--- config.mk ---
export PLATFORM = ihp-sg13g2
export DESIGN_NAME = mem_arbiter_flat
export DESIGN_NICKNAME = d
export VERILOG_FILES = /design/src/rtl/mem_arbiter_if.sv /design/src/rtl/mem_arbiter.sv /design/src/flat_wrapper.sv
export SDC_FILE = /design/constraint.sdc
export NUM_CORES = 1
export LEC_CHECK = 0
export BUFFER_PORTS_ARGS = -buffer_cell sg13g2_buf_2
export CORE_UTILIZATION = 25
export CTS_CLUSTER_DIAMETER = 100
export CTS_CLUSTER_SIZE = 5
export DETAILED_ROUTE_END_ITERATION = 6
export SYNTH_ARGS = -nofsm -noshare
export SYNTH_HDL_FRONTEND = slang
export SYNTH_SLANG_ARGS = --single-unit
--- constraint.sdc ---
create_clock -name clk -period 1.1 [get_ports clk]
set_input_delay 0.055 -clock clk [delete_from_list [all_inputs] [get_ports clk]]
set_output_delay 0.055 -clock clk [all_outputs]
set_load 0.01 [all_outputs]
--- src/rtl/mem_arbiter_if.sv ---
// mem_arbiter_if: IFU, LSU and memory signal bundle shared by the arbiter and its neighbours
interface mem_arbiter_if;
    logic        ifu_req_valid;
    logic        ifu_req_ready;
    logic [31:0] ifu_addr;
    logic        ifu_resp_valid;
    logic [31:0] ifu_rdata;
    logic        ifu_resp_err;
    logic        lsu_req_valid;
    logic        lsu_req_ready;
    logic [31:0] lsu_addr;
    logic        lsu_we;
    logic [31:0] lsu_wdata;
    logic [2:0]  lsu_memop;
    logic        lsu_resp_valid;
    logic [31:0] lsu_rdata;
    logic        lsu_resp_err;
    logic [31:0] mem_addr;
    logic [31:0] mem_wdata;
    logic [2:0]  mem_op;
    logic        mem_wen;
    logic        mem_ren;
    logic [31:0] mem_rdata;
    modport slave (
        input  ifu_req_valid, ifu_addr, lsu_req_valid, lsu_addr, lsu_we, lsu_wdata, lsu_memop, mem_rdata,
        output ifu_req_ready, ifu_resp_valid, ifu_rdata, ifu_resp_err,
        output lsu_req_ready, lsu_resp_valid, lsu_rdata, lsu_resp_err,
        output mem_addr, mem_wdata, mem_op, mem_wen, mem_ren
    );
    modport master (
        output ifu_req_valid, ifu_addr, lsu_req_valid, lsu_addr, lsu_we, lsu_wdata, lsu_memop, mem_rdata,
        input  ifu_req_ready, ifu_resp_valid, ifu_rdata, ifu_resp_err,
        input  lsu_req_ready, lsu_resp_valid, lsu_rdata, lsu_resp_err,
        input  mem_addr, mem_wdata, mem_op, mem_wen, mem_ren
    );
endinterface

--- src/rtl/mem_arbiter.sv ---
// mem_arbiter: shares the data memory between IFU and LSU with LSU priority and an IFU starvation guard
module mem_arbiter #(
    parameter int STARVE_LIMIT = 4
) (
    input logic          clk,
    input logic          rst_n,
    mem_arbiter_if.slave bus
);
    typedef enum logic {IDLE, RESP} state_t;
    localparam logic [3:0] LIM = 4'(STARVE_LIMIT);
    state_t      state, state_n;
    logic [3:0]  streak;
    logic        sel_ifu, err_q, load_q;
    logic        grant_ifu, grant_lsu, grant, grant_ok, issue, ifu_ok, lsu_ok, resp_on;
    logic [2:0]  op;
    assign op = bus.lsu_memop;
    assign ifu_ok = bus.ifu_addr[1:0] == 2'b00;
    // sign-extending/zero-extending variants are load-only; stores use 000/001/010
    assign lsu_ok = (op == 3'b000) | (op == 3'b100 & !bus.lsu_we)
                  | (op == 3'b001 & !bus.lsu_addr[0]) | (op == 3'b101 & !bus.lsu_addr[0] & !bus.lsu_we)
                  | (op == 3'b010 & bus.lsu_addr[1:0] == 2'b00);
    always_comb begin
        grant_ifu = rst_n && state == IDLE && bus.ifu_req_valid && (!bus.lsu_req_valid || streak == LIM);
        grant_lsu = rst_n && state == IDLE && bus.lsu_req_valid && !grant_ifu;
        grant = grant_ifu || grant_lsu;
        grant_ok = grant_ifu ? ifu_ok : lsu_ok;
        issue = grant && grant_ok;
        state_n = grant ? RESP : IDLE;
        resp_on = rst_n && state == RESP;
        bus.ifu_req_ready = grant_ifu;
        bus.lsu_req_ready = grant_lsu;
        bus.mem_addr = issue ? (grant_ifu ? bus.ifu_addr : bus.lsu_addr) : 32'h0;
        bus.mem_wdata = issue ? bus.lsu_wdata : 32'h0;
        bus.mem_op = issue ? (grant_ifu ? 3'b010 : op) : 3'b011;
        bus.mem_ren = issue && (grant_ifu || !bus.lsu_we);
        bus.mem_wen = issue && grant_lsu && bus.lsu_we;
        bus.ifu_resp_valid = resp_on && sel_ifu;
        bus.ifu_rdata = (resp_on && sel_ifu && load_q) ? bus.mem_rdata : 32'h0;
        bus.ifu_resp_err = resp_on && sel_ifu && err_q;
        bus.lsu_resp_valid = resp_on && !sel_ifu;
        bus.lsu_rdata = (resp_on && !sel_ifu && load_q) ? bus.mem_rdata : 32'h0;
        bus.lsu_resp_err = resp_on && !sel_ifu && err_q;
    end
    always_ff @(posedge clk) begin
        if (!rst_n) begin
            state <= IDLE;
            streak <= 4'd0;
            sel_ifu <= 1'b0;
            err_q <= 1'b0;
            load_q <= 1'b0;
        end else begin
            state <= state_n;
            if (grant) begin
                sel_ifu <= grant_ifu;
                err_q <= !grant_ok;
                load_q <= grant_ok && (grant_ifu || !bus.lsu_we);
            end
            if (grant_ifu)
                streak <= 4'd0;
            else if (grant_lsu)
                streak <= !bus.ifu_req_valid ? 4'd0 : (streak == LIM ? streak : streak + 4'd1);
        end
    end
endmodule
--- src/flat_wrapper.sv ---
// flat-port wrapper written by rule: the top's interface ports become plain ports
module mem_arbiter_flat 
#(
    parameter int STARVE_LIMIT = 4
)
  (clk, rst_n, bus_ifu_req_valid, bus_ifu_addr, bus_lsu_req_valid, bus_lsu_addr, bus_lsu_we, bus_lsu_wdata, bus_lsu_memop, bus_mem_rdata, bus_ifu_req_ready, bus_ifu_resp_valid, bus_ifu_rdata, bus_ifu_resp_err, bus_lsu_req_ready, bus_lsu_resp_valid, bus_lsu_rdata, bus_lsu_resp_err, bus_mem_addr, bus_mem_wdata, bus_mem_op, bus_mem_wen, bus_mem_ren);
  mem_arbiter_if bus_i ();
  input logic clk;
  input logic rst_n;
  input wire logic [$bits(bus_i.ifu_req_valid)-1:0] bus_ifu_req_valid;
  input wire logic [$bits(bus_i.ifu_addr)-1:0] bus_ifu_addr;
  input wire logic [$bits(bus_i.lsu_req_valid)-1:0] bus_lsu_req_valid;
  input wire logic [$bits(bus_i.lsu_addr)-1:0] bus_lsu_addr;
  input wire logic [$bits(bus_i.lsu_we)-1:0] bus_lsu_we;
  input wire logic [$bits(bus_i.lsu_wdata)-1:0] bus_lsu_wdata;
  input wire logic [$bits(bus_i.lsu_memop)-1:0] bus_lsu_memop;
  input wire logic [$bits(bus_i.mem_rdata)-1:0] bus_mem_rdata;
  output wire logic [$bits(bus_i.ifu_req_ready)-1:0] bus_ifu_req_ready;
  output wire logic [$bits(bus_i.ifu_resp_valid)-1:0] bus_ifu_resp_valid;
  output wire logic [$bits(bus_i.ifu_rdata)-1:0] bus_ifu_rdata;
  output wire logic [$bits(bus_i.ifu_resp_err)-1:0] bus_ifu_resp_err;
  output wire logic [$bits(bus_i.lsu_req_ready)-1:0] bus_lsu_req_ready;
  output wire logic [$bits(bus_i.lsu_resp_valid)-1:0] bus_lsu_resp_valid;
  output wire logic [$bits(bus_i.lsu_rdata)-1:0] bus_lsu_rdata;
  output wire logic [$bits(bus_i.lsu_resp_err)-1:0] bus_lsu_resp_err;
  output wire logic [$bits(bus_i.mem_addr)-1:0] bus_mem_addr;
  output wire logic [$bits(bus_i.mem_wdata)-1:0] bus_mem_wdata;
  output wire logic [$bits(bus_i.mem_op)-1:0] bus_mem_op;
  output wire logic [$bits(bus_i.mem_wen)-1:0] bus_mem_wen;
  output wire logic [$bits(bus_i.mem_ren)-1:0] bus_mem_ren;
  assign bus_i.ifu_req_valid = bus_ifu_req_valid;
  assign bus_i.ifu_addr = bus_ifu_addr;
  assign bus_i.lsu_req_valid = bus_lsu_req_valid;
  assign bus_i.lsu_addr = bus_lsu_addr;
  assign bus_i.lsu_we = bus_lsu_we;
  assign bus_i.lsu_wdata = bus_lsu_wdata;
  assign bus_i.lsu_memop = bus_lsu_memop;
  assign bus_i.mem_rdata = bus_mem_rdata;
  assign bus_ifu_req_ready = bus_i.ifu_req_ready;
  assign bus_ifu_resp_valid = bus_i.ifu_resp_valid;
  assign bus_ifu_rdata = bus_i.ifu_rdata;
  assign bus_ifu_resp_err = bus_i.ifu_resp_err;
  assign bus_lsu_req_ready = bus_i.lsu_req_ready;
  assign bus_lsu_resp_valid = bus_i.lsu_resp_valid;
  assign bus_lsu_rdata = bus_i.lsu_rdata;
  assign bus_lsu_resp_err = bus_i.lsu_resp_err;
  assign bus_mem_addr = bus_i.mem_addr;
  assign bus_mem_wdata = bus_i.mem_wdata;
  assign bus_mem_op = bus_i.mem_op;
  assign bus_mem_wen = bus_i.mem_wen;
  assign bus_mem_ren = bus_i.mem_ren;
  mem_arbiter #(.STARVE_LIMIT(STARVE_LIMIT)) u_core (.clk(clk), .rst_n(rst_n), .bus(bus_i));
endmodule
==> impl_results.md, run 1 <==
- Initial antenna violation count: 0
- Post-Syn Instances: 341
- Die Ht: 158 um
- First-pass GRT wire length: 24.6 mm
- Status: finished, violations left
- CTS root buf: buf_4
- Peak VDD IR: 3.23 mV
- Worst-path clk slew: 0.03 ns
- Hold Buf Count CTS: 0
- Pwr Total: 1.13 mW
- Final setup violation count: 132
- Num CTS Buffers: 3
- Clock Latency Late Sink: 0.16 ns
- Drt first pass iters: 4
- Die Area: 25000 um^2
- Pins over their fanout limit: 0
- Cell variety after synth: 32
- Largest net degree at the start of global routing: 9
- Routability Congestion: 0.630
- GRT overflow: 0
- Xor/xnor cell area share of the yosys netlist: 0%
- Seq/Total Area, Yosys: 10.3%
- Well Taps: 0
- Fillers: 943
- Non-Filler Instances: 689
- Area Overhead vs Synth: 90.6%
- Final period util: 114%
- Synthesis Warnings: 1
- Metal2 wire length: 9.41 mm
- Pwr per Cell Area: 156 nW/um^2
- Cell Chain, Critical Path: nand3b_1, buf_2, or2_2, buf_8, buf_16, nand3_1, a22oi_1, buf_2
- Critical path class: flop to output port
- Most frequent cells in the layout: buf_2 (292), and2_1 (69), nand3_1 (37), inv_1 (37)
- Antenna Cells: 0
- CP max FO: 8
- Drt total wl: 17.6 mm
- Mux share of post-synthesis cell area: 0%
- Compound-Gate Fraction of Synth Area: 30.0%
- Final Max Slew Viols: 0
- Htree depth: 1
- Top-area cell type share of the netlist area: 17.0%
- Metal3 wire len: 7.63 mm
- Metal4 WL post-DR: 539 um
- CP startpoint kind: flop
- Maxcap violations: 0
- DRT iter0 DRCs: 211
- Min Tclk post-route: 1.25 ns
- Layout cell share with drive strength beyond 1: 56.2%
- Final hold viol count: 0
- Critical Path AT: 1.20 ns
- I/O Pins: 275
- DRC: 0
- Commonest non-fill, non-tap cell in the layout: buf_2
- Largest family of logic cells by synthesized area: simple AND/OR/NAND/NOR gates
- Worst slew margin: 93.8%
- Min-delay worst type: input pin to flop
- Post-place setup slack: -0.119 ns
- Cell taking the most area after synthesis: and2_1
- Worst Path Required: 1.04 ns
- P_leak: 537 nW
- Die Width: 158 um
- Violated checks: setup timing
- Most common flop cell mapped by yosys: dfrbpq_1
- Main area contributors after synthesis: and2_1 (17%), buf_8 (14%), dfrbpq_1 (10%)
- Wire length per cell: 25.5 um
- Row cnt: 32
- Slowest-stage cell, CP: dfrbpq_2
- Clk sink count: 8
- Crit path largest cell delay: 0.19 ns
- Simple-Gate Fraction of Synth Area: 36.2%
- Yosys reg bits: 8
- Fin nets: 827
- Dpl cells: 670
- CORE AREA: 14900 um^2
- GRT Total Usage: 8.43%
- Post-route ant nets: 0
- I/O Buffers: 274
- Crit. End Element: output port
- Worst-margin pin slew: 0.156 ns
- Final Skew: 0.00359 ns
- Mean Syn Cell Area: 11.1 um^2
- Final WS setup: -0.154 ns
- Vias: 3604
- Drt via density: 5.23
- Worst path most repeated cell: buf_2
- Number of global-route vias before repair: 3547
- Unrepaired setup endpoints after global routing: true
- Final HPWL DP: 15.3 mm
- Initial core utilization: 25.5%
- TritonCTS clock tree: done
- Synthesized area: 3800 um^2
- FMAX: 798 MHz
- Worst-case clock buffer depth: 2
[per-stage QoR]
stage	TNS (ns)	area [um^2]	hold slack, ns	util, %
after floorplan	0	3850	0.172	-
after global placement	-4.62	6540	0.295	44.0
after detailed placement	-4.55	6550	0.293	44.0
after CTS	-13.04	7050	0.119	47.4
after global routing	-23.25	7240	0.143	48.7
final	-11.63	7240	0.122	48.7
[state kept, by name, summed over array words and instances, names as in the netlist]
signal / cells
u_core.state: 1
u_core.err_q: 1
u_core.sel_ifu: 1
u_core.streak: 4
u_core.load_q: 1
[power breakdown]
group          switching (mW)  total (mW)  internal (mW)
logic                   0.242       0.540          0.297
clock network          0.0692       0.169         0.0997
registers             0.00676       0.417          0.410
total                   0.318        1.13          0.807
[worst max-delay path, delay by kind of cell (launching register included)]
kind            cells  cell delay (ns)
buf+inv             4             0.40
simple gates        3             0.37
flops               1             0.19
compound gates      1             0.07
[kinds of logic (layout without fill, tap and decap cells)]
kind of cell / after synthesis / after routing
AOI/OAI and AO/OA: 110 / 110
DFF: 8 / 8
other: 1 / 8
and+or+nand+nor: 146 / 146
buffers and inverters: 76 / 417
[what timing repair did]
| action | in CTS | in global routing |
|---|---|---|
| pin swaps | 41 | 23 |
| gates resized for setup | 54 | 26 |
| setup endpoints to repair | 133 | 137 |
| setup buffers | 11 | 6 |
[area by class of cell]
cell class	instances	area (um^2)	share of cell area (%)
inverter	37	201	2.78
clock buffer	3	43.5	0.602
tie	8	58.1	0.802
multi-input combinational	256	2610	36.0
timing repair buffer	377	3930	54.3
sequential	8	396	5.46
[Yosys cell counts, types with 2 or more instances]
| master | instances |
|---|---|
| and2_1 | 71 |
| inv_1 | 37 |
| nand3_1 | 37 |
| o21ai_1 | 36 |
| a22oi_1 | 32 |
| a21oi_1 | 26 |
| buf_8 | 22 |
| a21oi_2 | 13 |
| dfrbpq_1 | 8 |
| nor2_1 | 8 |
| buf_2 | 7 |
| buf_1 | 6 |
| buf_4 | 4 |
| nand2_1 | 4 |
| nand4_1 | 4 |
| nand2b_1 | 3 |
| nand3b_1 | 3 |
| nor3_1 | 3 |
| a21o_1 | 2 |
| and4_1 | 2 |
| nor2b_2 | 2 |
[path summary, 6_finish.rpt]
kind	endpoint	start	slack [ns]	cells past startpoint
setup / recovery	bus_mem_addr[15]	u_core.state	-0.15	8
setup reg to reg	u_core.streak[1]	u_core.state	0.03	7
hold reg to reg	u_core.load_q	u_core.load_q	0.35	2
hold / removal	u_core.streak[3]	rst_n	0.12	3
[per-layer routing]
metal / vias to the layer above / GRT usage (%) / part of all wire [%]
Metal3: 91 / 12.9 / 43
Metal1: 1853 / - / -
Metal2: 1658 / 21.8 / 54
Metal4: 2 / 0 / 3.1
Metal5: - / 0 / 0.034
(Power assumes the default switching activity.)
==> run 2, diff against run 1 <==
Settings changed: SKIP_CTS_REPAIR_TIMING set to 1.
==> run 2 against run 1 <==
  * Critical path type unchanged
  * The run still ends with setup timing unresolved
  * Combinational power down 3%
  * Total power is 1.1% lower
  * Sequential share of layout area is 0.078 points higher
  * Global-route usage decreased by 0.12 points
  * Clock skew increased by 0.0018 ns
  * Largest cell class unchanged
  * First-iteration DRC count down 17%
  * Die area unchanged
  * Count of clock-buffer cells in the layout unchanged
==> impl_results.md, run 2 (synthesis gave the netlist of run 1 again) <==
- Final setup violation count: 128 (was 132)
- Row cnt: 32 (unchanged)
- Drt first pass iters: 4 (unchanged)
- Crit. End Element: output port (unchanged)
- Internal reg-to-reg setup slack: 0.03 ns (about the same)
- Setup TNS: -12.67 ns (was -11.63 ns)
- Number of global-route vias before repair: 3467 (was 3547)
- Sw frac: 28.3% (about the same)
- I/O Buffers: 274 (unchanged)
- NetSw: 0.315 mW (was 0.318 mW)
- Worst Path Required: 1.04 ns (about the same)
- CORE AREA: 14900 um^2 (unchanged)
- Non-Filler Instances: 690 (was 689)
- Most frequent cells in the layout: buf_2 (292), and2_1 (69), buf_1 (39), nand3_1 (37), inv_1 (37) (was buf_2 (292), and2_1 (69), nand3_1 (37), inv_1 (37))
- Drt via density: 5.23 (about the same)
- Layout cell share with drive strength beyond 1: 54.5% (was 56.2%)
- Die Width: 158 um (unchanged)
- Num CTS Buffers: 3 (unchanged)
- Htree depth: 1 (unchanged)
- Pwr per Cell Area: 157 nW/um^2 (was 156 nW/um^2)
- Area Overhead vs Synth: 87.1% (was 90.6%)
- CTS root buf: buf_4 (unchanged)
- Wire length per cell: 25.5 um (about the same)
- Die Area: 25000 um^2 (unchanged)
- Fin area: 7110 um^2 (was 7240 um^2)
- Final hold viol count: 0 (unchanged)
- Int Power: 0.798 mW (was 0.807 mW)
- Unrepaired setup endpoints after global routing: true (unchanged)
- Max reg flops: 4 (unchanged)
- Final period util: 116% (was 114%)
- Fillers: 960 (was 943)
- GRT Total Usage: 8.31% (was 8.43%)
- Final Skew: 0.00536 ns (was 0.00359 ns)
- Flop pwr share: 37.4% (was 37.1%)
- Post-place setup slack: -0.119 ns (unchanged)
- Worst-case clock buffer depth: 2 (unchanged)
- Post-route ant nets: 0 (unchanged)
- DRT iter0 DRCs: 176 (was 211)
- Metal4 Use GR: 0% (unchanged)
- Initial antenna violation count: 0 (unchanged)
- Worst-path clk slew: 0.03 ns (about the same)
- Largest net degree at the start of global routing: 9 (unchanged)
- Comb pwr share: 47.2% (was 47.9%)
- Vias: 3608 (was 3604)
- Final Max Slew Viols: 0 (unchanged)
- Initial core utilization: 25.5% (unchanged)
- FMAX: 784 MHz (was 798 MHz)
- Well Taps: 0 (unchanged)
- Violated checks: setup timing (unchanged)
- First-pass GRT wire length: 24.2 mm (was 24.6 mm)
- Final WS setup: -0.176 ns (was -0.154 ns)
- GRT overflow: 0 (unchanged)
- Die Ht: 158 um (unchanged)
- Antenna Cells: 0 (unchanged)
- Layout Utilization: 47.8% (was 48.7%)
- DRC: 0 (unchanged)
- Clock Latency Late Sink: 0.17 ns (was 0.16 ns)
- Maxcap violations: 0 (unchanged)
- Worst slew margin: 93.5% (was 93.8%)
- Most flops, register: u_core.streak (unchanged)
- Commonest non-fill, non-tap cell in the layout: buf_2 (unchanged)
- Routability Congestion: 0.630 (unchanged)
- Final HPWL DP: 15.3 mm (unchanged)
- Metal2 Use GR: 21.3% (was 21.8%)
- Critical path class: flop to output port (unchanged)
- Clk sink count: 8 (unchanged)
- Clock share of power: 15.5% (was 15.0%)
- CP max FO: 7 (was 8)
- TritonCTS clock tree: done (unchanged)
- CP startpoint kind: flop (unchanged)
- Placed Area: 6550 um^2 (unchanged)
- Min-delay worst type: input pin to flop (unchanged)
- Global route hottest layer: Metal2 (unchanged)
- I/O Pins: 275 (unchanged)
- Pins over their fanout limit: 0 (unchanged)
- Min Tclk post-route: 1.28 ns (was 1.25 ns)
- Dpl cells: 670 (unchanged)
- P_leak: 539 nW (was 537 nW)
- Grt Metal3 use: 12.9% (about the same)
- Status: finished, violations left (unchanged)
- Peak VDD IR: 3.11 mV (was 3.23 mV)
- Drt total wl: 17.6 mm (about the same)
- Worst-margin pin slew: 0.163 ns (was 0.156 ns)
- Fin nets: 828 (was 827)
- Critical Path AT: 1.22 ns (was 1.20 ns)
## run 2: cell types whose count changed in the layout (fill, tap and decap cells not counted), moves of 3 or more
cell | previous run | this run
buf_1 | 36 | 39
a21oi_2 | 26 | 18
a21oi_1 | 13 | 21
buf_4 | 25 | 32
buf_8 | 24 | 15
## run 2: cell type report
cell class	count	area, um^2	share of cell area, %
tie cells	8	58.1	0.817
repair buffers	378	3840	54.1
clock buffers	3	43.5	0.613
flip-flops and latches	8	394	5.54
inverters	37	201	2.83
multi-input cells	256	2570	36.1
## run 2: path summary, 6_finish.rpt
kind,from,endpoint,cells after the start
min,rst_n,u_core.streak[2],3
min reg2reg,u_core.load_q,u_core.load_q,2
max,u_core.state,bus_mem_addr[15],8
max reg2reg,u_core.state,u_core.streak[1],7
## run 2: metrics by stage
stage               total power [mW]  hold slack [ns]
floorplan                      0.623            0.172
global placement               0.893            0.295
detailed placement             0.905            0.293
CTS                             1.08            0.119
global route                    1.18            0.143
finish                          1.11            0.125
## run 2: critical path, stage by stage (launching register included)
cell      delay (ns)
dfrbpq_2        0.19
nand3b_1        0.15
nor3_2          0.16
nand2_2         0.08
buf_8           0.10
buf_16          0.08
buf_4           0.07
a22oi_1         0.10
buf_2           0.12
## run 2: power by group through the flow
stage          clock [mW]  combinational [mW]  sequential, mW
3_5_place_dp            0               0.486           0.419
4_1_cts             0.175               0.487           0.415
2_1_floorplan           0               0.204           0.419
6_report            0.172               0.526           0.416
3_3_place_gp            0               0.474           0.419
5_1_grt             0.189               0.572           0.418
## run 2: routing by layer
metal,routed length [um],vias up
Metal5,0,-
Metal4,451,0
Metal3,7610,96
Metal2,9510,1655
Metal1,-,1857
